## src/rtl/capture_buffer_if.sv

```systemverilog
// Capture buffer signal bundle: sample stream, capture control and UART byte handshake.
// master = controller/sampler/UART environment side, slave = the capture buffer itself.
interface capture_buffer_if #(
  parameter int SAMPLE_WIDTH = 8
);
  logic                    arm;
  logic                    run;
  logic [SAMPLE_WIDTH-1:0] data_in;
  logic                    valid_in;
  logic [15:0]             read_count;
  logic [15:0]             delay_count;
  logic                    tx_busy;
  logic [SAMPLE_WIDTH-1:0] data_out;
  logic                    data_ready;
  logic                    busy;
  logic                    done;

  modport master (
    output arm, run, data_in, valid_in, read_count, delay_count, tx_busy,
    input  data_out, data_ready, busy, done
  );

  modport slave (
    input  arm, run, data_in, valid_in, read_count, delay_count, tx_busy,
    output data_out, data_ready, busy, done
  );
endinterface

```

## src/rtl/capture_buffer.sv

```systemverilog
// Circular pre/post-trigger sample capture, read out newest-first one byte per UART handshake.
// Samples are written the cycle they arrive; each byte waits in SEND until tx_busy is low.
module capture_buffer #(
  parameter int SAMPLE_WIDTH = 8,
  parameter int ADDR_WIDTH   = 8
) (
  input  logic             clock,
  input  logic             reset,
  capture_buffer_if.slave  cb
);

  localparam int DEPTH = 1 << ADDR_WIDTH;
  localparam int CW    = ADDR_WIDTH + 1;
  localparam logic [ADDR_WIDTH-1:0] PTR_ONE = 1;
  localparam logic [CW-1:0]         REM_ONE = 1;

  typedef enum logic [2:0] {
    IDLE, PRE, POST, FETCH, SEND, WAIT_HI, WAIT_LO
  } state_t;

  state_t                  state, state_nxt;
  logic                    arm_q;
  logic                    arm_rise;
  logic [ADDR_WIDTH-1:0]   wr_ptr, wr_ptr_nxt, rd_ptr;
  logic [15:0]             post_cnt, delay_lat;
  logic [CW-1:0]           read_rem, read_clamp;
  logic [SAMPLE_WIDTH-1:0] mem [DEPTH];
  logic [SAMPLE_WIDTH-1:0] data_out_q;
  logic                    data_ready_q, done_q;

  logic mem_we, mem_re, ready_set, done_set, post_inc, rem_dec, load_rd;
  logic post_last;

  assign arm_rise   = cb.arm & ~arm_q;
  assign read_clamp = ({1'b0, cb.read_count} > 17'(DEPTH)) ? CW'(DEPTH) : CW'(cb.read_count);
  // >= rather than == so a zero delay with a deferred trigger still stops on the first sample
  assign post_last  = ({1'b0, post_cnt} + 17'd1) >= {1'b0, delay_lat};
  assign wr_ptr_nxt = mem_we ? wr_ptr + PTR_ONE : wr_ptr;

  always_comb begin
    state_nxt = state;
    mem_we    = 1'b0;
    mem_re    = 1'b0;
    ready_set = 1'b0;
    done_set  = 1'b0;
    post_inc  = 1'b0;
    rem_dec   = 1'b0;
    load_rd   = 1'b0;
    if (arm_rise) begin
      state_nxt = PRE;
    end else begin
      case (state)
        IDLE: state_nxt = IDLE;
        PRE: begin
          mem_we = cb.valid_in;
          if (cb.run) begin
            if (cb.valid_in && delay_lat == 16'd0) begin
              state_nxt = FETCH;
              load_rd   = 1'b1;
            end else begin
              state_nxt = POST;
            end
          end
        end
        POST: begin
          if (cb.valid_in) begin
            mem_we   = 1'b1;
            post_inc = 1'b1;
            if (post_last) begin
              state_nxt = FETCH;
              load_rd   = 1'b1;
            end
          end
        end
        FETCH: begin
          if (read_rem == '0) begin
            done_set  = 1'b1;
            state_nxt = IDLE;
          end else begin
            mem_re    = 1'b1;
            state_nxt = SEND;
          end
        end
        SEND: begin
          if (!cb.tx_busy) begin
            ready_set = 1'b1;
            state_nxt = WAIT_HI;
          end
        end
        WAIT_HI: begin
          if (cb.tx_busy) state_nxt = WAIT_LO;
        end
        WAIT_LO: begin
          if (!cb.tx_busy) begin
            rem_dec = 1'b1;
            if (read_rem == REM_ONE) begin
              done_set  = 1'b1;
              state_nxt = IDLE;
            end else begin
              state_nxt = FETCH;
            end
          end
        end
        default: state_nxt = IDLE;
      endcase
    end
  end

  always_ff @(posedge clock) begin
    if (mem_we && !reset) mem[wr_ptr] <= cb.data_in;
  end

  always_ff @(posedge clock) begin
    if (reset) begin
      state        <= IDLE;
      arm_q        <= 1'b0;
      wr_ptr       <= '0;
      rd_ptr       <= '0;
      post_cnt     <= '0;
      delay_lat    <= '0;
      read_rem     <= '0;
      data_out_q   <= '0;
      data_ready_q <= 1'b0;
      done_q       <= 1'b0;
    end else begin
      state        <= state_nxt;
      arm_q        <= cb.arm;
      data_ready_q <= ready_set;
      done_q       <= done_set;
      if (arm_rise) begin
        wr_ptr    <= '0;
        rd_ptr    <= '0;
        post_cnt  <= '0;
        delay_lat <= cb.delay_count;
        read_rem  <= read_clamp;
      end else begin
        wr_ptr <= wr_ptr_nxt;
        if (post_inc) post_cnt <= post_cnt + 16'd1;
        // newest sample sits one below the next write slot
        if (load_rd)     rd_ptr <= wr_ptr_nxt - PTR_ONE;
        else if (mem_re) rd_ptr <= rd_ptr - PTR_ONE;
        if (rem_dec) read_rem <= read_rem - REM_ONE;
        if (mem_re)  data_out_q <= mem[rd_ptr];
      end
    end
  end

  assign cb.data_out   = data_out_q;
  assign cb.data_ready = data_ready_q;
  assign cb.done       = done_q;
  assign cb.busy       = (state != IDLE);

endmodule

```

## src/flat_wrapper.sv

```systemverilog
// flat-port wrapper written by rule: the top's interface ports become plain ports
module capture_buffer_flat 
#(
  parameter int SAMPLE_WIDTH = 8,
  parameter int ADDR_WIDTH   = 8
)
  (clock, reset, cb_arm, cb_run, cb_data_in, cb_valid_in, cb_read_count, cb_delay_count, cb_tx_busy, cb_data_out, cb_data_ready, cb_busy, cb_done);
  capture_buffer_if #(.SAMPLE_WIDTH(SAMPLE_WIDTH)) cb_i ();
  input  logic clock;
  input  logic reset;
  input wire logic [$bits(cb_i.arm)-1:0] cb_arm;
  input wire logic [$bits(cb_i.run)-1:0] cb_run;
  input wire logic [$bits(cb_i.data_in)-1:0] cb_data_in;
  input wire logic [$bits(cb_i.valid_in)-1:0] cb_valid_in;
  input wire logic [$bits(cb_i.read_count)-1:0] cb_read_count;
  input wire logic [$bits(cb_i.delay_count)-1:0] cb_delay_count;
  input wire logic [$bits(cb_i.tx_busy)-1:0] cb_tx_busy;
  output wire logic [$bits(cb_i.data_out)-1:0] cb_data_out;
  output wire logic [$bits(cb_i.data_ready)-1:0] cb_data_ready;
  output wire logic [$bits(cb_i.busy)-1:0] cb_busy;
  output wire logic [$bits(cb_i.done)-1:0] cb_done;
  assign cb_i.arm = cb_arm;
  assign cb_i.run = cb_run;
  assign cb_i.data_in = cb_data_in;
  assign cb_i.valid_in = cb_valid_in;
  assign cb_i.read_count = cb_read_count;
  assign cb_i.delay_count = cb_delay_count;
  assign cb_i.tx_busy = cb_tx_busy;
  assign cb_data_out = cb_i.data_out;
  assign cb_data_ready = cb_i.data_ready;
  assign cb_busy = cb_i.busy;
  assign cb_done = cb_i.done;
  capture_buffer #(.SAMPLE_WIDTH(SAMPLE_WIDTH), .ADDR_WIDTH(ADDR_WIDTH)) u_core (.clock(clock), .reset(reset), .cb(cb_i));
endmodule
```

## config.mk

```make
export PLATFORM = asap7
export DESIGN_NAME = capture_buffer_flat
export DESIGN_NICKNAME = d
export VERILOG_FILES = /design/src/rtl/capture_buffer_if.sv /design/src/rtl/capture_buffer.sv /design/src/flat_wrapper.sv
export SDC_FILE = /design/constraint.sdc
export NUM_CORES = 2
export LEC_CHECK = 0
export BUFFER_PORTS_ARGS = -buffer_cell BUFx2_ASAP7_75t_R
export CORE_UTILIZATION = 40
export CORNER = WC
export DETAILED_ROUTE_END_ITERATION = 6
export PLACE_DENSITY = 0.61
export SYNTH_ARGS = -nofsm -noshare
export SYNTH_HDL_FRONTEND = slang
export SYNTH_SLANG_ARGS = --single-unit
```

## constraint.sdc

```tcl
# times in ps, capacitances in fF
create_clock -name clock -period 1000 [get_ports clock]
set_clock_uncertainty 20 [all_clocks]
set_input_delay 0 -clock clock [delete_from_list [all_inputs] [get_ports clock]]
set_output_delay 0 -clock clock [all_outputs]
set_load 2 [all_outputs]
```

# Yosys cells after proc, flatten, opt, wreduce, memory -nomap -nowiden
# Memory sizes are Yosys's and may differ from the RTL's. A register that Yosys moved wholly into a read port is not among the register bits.
# Index checks and enable logic that the tools add are counted.
# W data, S select, Z words.
[totals]
rom_bits = 0
out_inout_bits = 11
n_memories = 1
mem_bits_rw = 2048
input_bits = 46
register_bits = 63
latch_bits = 0
wordCells = 95
[op_classes]
mul = 0
eq_ne = 19
muxes = 40
n_div = 0
shift = 0
addsub = 6
order_cmp = 2
bitwise = 4
n_reduce_logical = 13
[memory_table]
columns = ["memory", "words", "width", "read_ports", "rd_clocked_by_memory_dff", "write_ports", "line", "text"]
rows = [
  ["u_core.mem", 256, 8, 1, 1, 1, "capture_buffer.sv:27", "logic [SAMPLE_WIDTH-1:0] mem [DEPTH];"],
]
[ops]
columns = ["op", "count"]
rows = [
  ["$mux W9", 3],
  ["$mux W8", 3],
  ["$mux W1", 22],
  ["$mux W3", 7],
  ["$pmux W3 S6", 1],
  ["$add A16 B1 Y17 const B", 1],
  ["$ge A17 B16 Y1", 1],
  ["$add A16 B1 Y16 const B", 1],
  ["$gt A16 B9 Y1 const B", 1],
  ["$logic_not A16 Y1", 1],
  ["$sub A8 B1 Y8 const B", 2],
  ["$ne A3 B2 Y1 const B", 5],
  ["$reduce_and A6 Y1", 2],
  ["$ne A2 B2 Y1 const B", 5],
  ["$eq A3 B3 Y1 const B", 3],
  ["$eq A9 B1 Y1 const B", 1],
  ["$logic_not A9 Y1", 1],
  ["$sub A9 B1 Y9 const B", 1],
  ["$add A8 B1 Y8 const B", 1],
  ["$eq A3 B2 Y1 const B", 2],
  ["$pmux W1 S2", 3],
  ["$reduce_bool A2 Y1", 2],
  ["$eq A3 B1 Y1 const B", 1],
  ["$ne A3 B1 Y1 const B", 1],
  ["10 further kinds", 13],
]

# Longest topological paths before layout
[logic_depth]
depth_word = 7
ltp_mapped = 16
depth_no_buf = 12

# Worst setup path before layout
# Ideal clock, no wire load.
[synth_path]
kind = "reg2reg"
start = "reg u_core.post_cnt[3]"
end = "reg u_core.rd_ptr[7]"
setup_time_ps = 7.9
n_path_buf = 2
path_stages_with_launch = 15
slack_ps = 192.6
t_arrival_ps = 779.4
cell_sequence = "DFFHQNx1 BUFx6f OR5x1 OR4x1 OA211x2 OA21x2 OA211x2 AO31x2 AOI221x1 OAI21x1 AO21x2 NAND2x1 XNOR2x2 OA211x2 BUFx6f"
[synth_between]
elab_chain_len = 7
word_cells_on_any_way = 8
[synth_rtl]
columns = ["element", "line", "text"]
rows = [
  ["start, declared", "capture_buffer.sv:25", "logic [15:0] post_cnt, delay_lat;"],
  ["start signal, assigned", "capture_buffer.sv:138", "if (post_inc) post_cnt <= post_cnt + 16'd1;"],
  ["$add A16 B1 Y17 (*)", "capture_buffer.sv:37", "assign post_last = ({1'b0, post_cnt} + 17'd1) >= {1'b0, delay_lat};"],
  ["$ge A17 B16 Y1 (*)", "capture_buffer.sv:37", ""],
  ["$mux W1 (*)", "capture_buffer.sv:69", "if (post_last) begin"],
  ["$mux W1 (*)", "capture_buffer.sv:66", "if (cb.valid_in) begin"],
  ["$pmux W1 S2 (*)", "capture_buffer.sv:52", "case (state)"],
  ["$mux W1 (*)", "capture_buffer.sv:49", "if (arm_rise) begin"],
  ["$mux W8 or $reduce_bool A2 Y1 (tied branches)", "-", ""],
  ["end signal, assigned", "capture_buffer.sv:140", "if (load_rd) rd_ptr <= wr_ptr_nxt - PTR_ONE;"],
  ["end signal, assigned", "capture_buffer.sv:141", "else if (mem_re) rd_ptr <= rd_ptr - PTR_ONE;"],
  ["end, declared", "capture_buffer.sv:24", "logic [ADDR_WIDTH-1:0] wr_ptr, wr_ptr_nxt, rd_ptr;"],
]
# Mark *: on every way between the ends. The rest lies on a longest branch, timed or not.
# A chain may end at the register's enable or synchronous reset.

# Worst setup path after layout
[layout_path]
start = "reg u_core.post_cnt[8]"
end = "reg u_core.rd_ptr[6]"
# Same word-level chain as after synthesis.

==> impl_metrics.tcl <==
set metrics [dict create \
    status "finished clean" \
    wl_m4_mm 3.44 \
    die-area_mm2 0.00396 \
    worst-setup-path-type "register to register" \
    critPathCaptureType "register" \
    power_density_mw_per_mm2 2640 \
    setup.worst_path.start_class "register" \
    insertion_delay_ps 177 \
    final_common_cell "NAND2x1" \
    drc 0 \
    hold_ws_ps 24.6 \
    drv_cap 0 \
    m4_usage_pct 1.85 \
    slowest_stage "DFFHQNx1" \
    cts.path.max_buffers 4 \
    h-tree-depth 3 \
    grt_first_pass_wirelength_mm 54.7 \
    gp_congestion 0.570 \
    syn_nets 11900 \
    path_cells "OR4x1, OR3x1, OR4x1, XNOR2x1, NAND2x1, AND4x1, AOI221x1, OAI21x1, AO21x2, AND3x1, XNOR2x2, AOI211x1, BUFx2" \
    pre_cts_ws_ps 103 \
    nFillCells 17000 \
    critPathTopFamily "simple AND/OR/NAND/NOR gates" \
    fmaxAchievable_ghz 1.06 \
    num_antenna_cells 0 \
    overflow 0 \
    cts_tree "done" \
    place.port_buffers 56 \
    leakagePower_nw 23400 \
    worst_pin_slew_ps 293 \
    wl_m3_mm 18.5 \
    clk_pin_slew_ps 22 \
    postLayoutSetupSlackWorst_ps 57.7 \
    layout_common_cells "NAND2x1 (2300), DFFHQNx1 (2113), OA21x2 (1717)" \
    finalHoldViolations 0 \
    fin_tns_setup_ps 0 \
    vias 105000 \
    synth.distinct_cells 46 \
    syn_area_mm2 0.00149 \
    synth.top_cells.by_area "DFFHQNx1 (42%), NAND2x1 (14%), OA21x2 (12%)" \
    grt_usage_pct 10.9 \
    worst-path-buf-inv 1 \
    setup_violations 0 \
    postCtsSetupBuffers 0 \
    synth_top_cell_by_area "DFFHQNx1" \
    slew_violations 0 \
    clockRootBuffer "BUFx16f" \
    die_w_um 63.0 \
    grt.m2_usage_pct 26.6 \
    initial_core_util_pct 40.2 \
    crit_arrival_ps 1078 \
    netlist_instances 11800 \
    grt_max_degree 78 \
    maxSlewHeadroom_pct 8.49 \
    vdd_drop_max_mv 1.88 \
    numCtsBuffers 121 \
    post-route-period-util_pct 94.2 \
    wl_m2_mm 14.9 \
    dp_hpwl_mm 22.4 \
    grt.busiest_layer "M2" \
    wire_per_inst_um 3.07 \
    rsz0062_at_grt "no" \
    hold_class "primary input to register" \
    nets 11500 \
    drive_gt1_share_pct 34.3 \
    num_io_pins 57 \
    power_w 0.00409 \
    wl_mm 37.5 \
    grt_pass1_vias 91100 \
    m3_usage_pct 22.8 \
    dr.pass1.iters 5 \
    coreArea_mm2 0.00370 \
    required_ps 1136 \
    area_growth_pct 4.09 \
    cpMostUsedCell "OR4x1" \
    yosysTopAreaCellShare_pct 41.6 \
    period_needed_ps 942 \
    vias_per_cell 8.63 \
    cts.sinks 2119 \
    rows 225 \
    max_stage_delay_ps 123 \
    ys_ff_latch 2119 \
    cp_max_fo 12 \
    antenna_left 0 \
    die_h_um 63.0 \
    ys_warn_count 1 \
    ys_seq_area_share_pct 41.6 \
    first_iter_violations 2262 \
    post_synth.cell_area_avg_um2 0.126 \
]
final cells by class:
type | instances | area (um^2) | share of cell area, %
multi-input cells | 8076 | 763 | 49.3
flip-flops and latches | 2119 | 618 | 39.9
clock buffers | 193 | 67.7 | 4.38
repair buffers | 602 | 52.9 | 3.42
inverters | 511 | 22.6 | 1.46
well taps | 677 | 19.7 | 1.28
clock inverters | 26 | 2.95 | 0.190
metrics by stage:
step | std cells | utilization [%] | instance area (um^2)
finish | 12200 | 41.8 | 1550
global route | 12200 | 41.8 | 1550
CTS | 12200 | 41.8 | 1550
detailed placement | 11700 | 39.3 | 1450
global placement | 11700 | 39.3 | 1450
floorplan | 11800 | - | 1490
worst paths after layout:
path	start	to	slack, ps	depth (start not counted)
max	u_core.post_cnt[8]	u_core.rd_ptr[6]	58	13
min	cb_data_in[6]	u_core.mem[78][6]	25	7
max reg2reg	u_core.post_cnt[8]	u_core.rd_ptr[6]	58	13
min reg2reg	u_core.mem[99][0]	u_core.mem[99][0]	58	1
registers in the layout, summed over array words and instances (netlist names):
| name | count |
|---|---|
| u_core.mem | 2048 |
| u_core.delay_lat | 16 |
| u_core.post_cnt | 16 |
| u_core.read_rem | 9 |
| u_core.cb.data_out | 8 |
| u_core.rd_ptr | 8 |
| u_core.wr_ptr | 8 |
| u_core.state | 3 |
| u_core.arm_q | 1 |
| u_core.cb.data_ready | 1 |
| u_core.cb.done | 1 |
synthesized netlist by cell type, drive strengths merged:
master	instances
OA22	1
AOI21	99
NAND3	3
INV	511
AND2	647
AND5	4
OR2	93
AO22	6
XOR2	10
AO31	2
AO21	1590
AO32	8
NAND2	2300
AOI221	1
AO211	1
OR4	10
OA21	1717
AND3	533
OAI22	7
AO221	21
OA31	2
OR3	193
AOI22	1
AND4	14
AOI211	23
BUF	1122
DFFHQN	2119
OAI21	57
OR5	3
XNOR2	36
NOR2	91
NOR3	1
OA211	602
per-layer routing:
metal  part of all wire, %  vias to the layer above
M1                       -                    38800
M2                      40                    60100
M3                      49                     5974
M4                     9.2                      378
M5                     1.7                        0
M6                       0                        0
M7                       0                        -
power breakdown:
part | switching, W | leakage (nW) | internal (W)
registers | 0.00000607 | 6670 | 0.00198
clock network | 0.000723 | 1540 | 0.00120
logic | 0.0000882 | 15200 | 0.0000658
cell families after synthesis:
logic type	after synthesis	share of synthesized area [%]
and+or+nand+nor	3892	23.0
AOI/OAI and AO/OA	4138	27.9
xor gates and xnor gates	46	0.497
buffers and inverters	1633	7.08
DFF	2119	41.6
what timing repair did:
action	4_1_cts	5_1_grt
hold buffers	288	0
endpoints found under the hold margin	1505	0
setup endpoints to repair	0	0
worst reg2reg max path, stage delays in order, from the launching register on:
cell and delay (ps):
DFFHQNx1 123, OR4x1 72, OR3x1 95, OR4x1 105, XNOR2x1 48, NAND2x1 19
AND4x1 50, AOI221x1 64, OAI21x1 98, AO21x2 69, AND3x1 47, XNOR2x2 57
AOI211x1 21, BUFx2 35
Power figures use the tool's default switching activity.
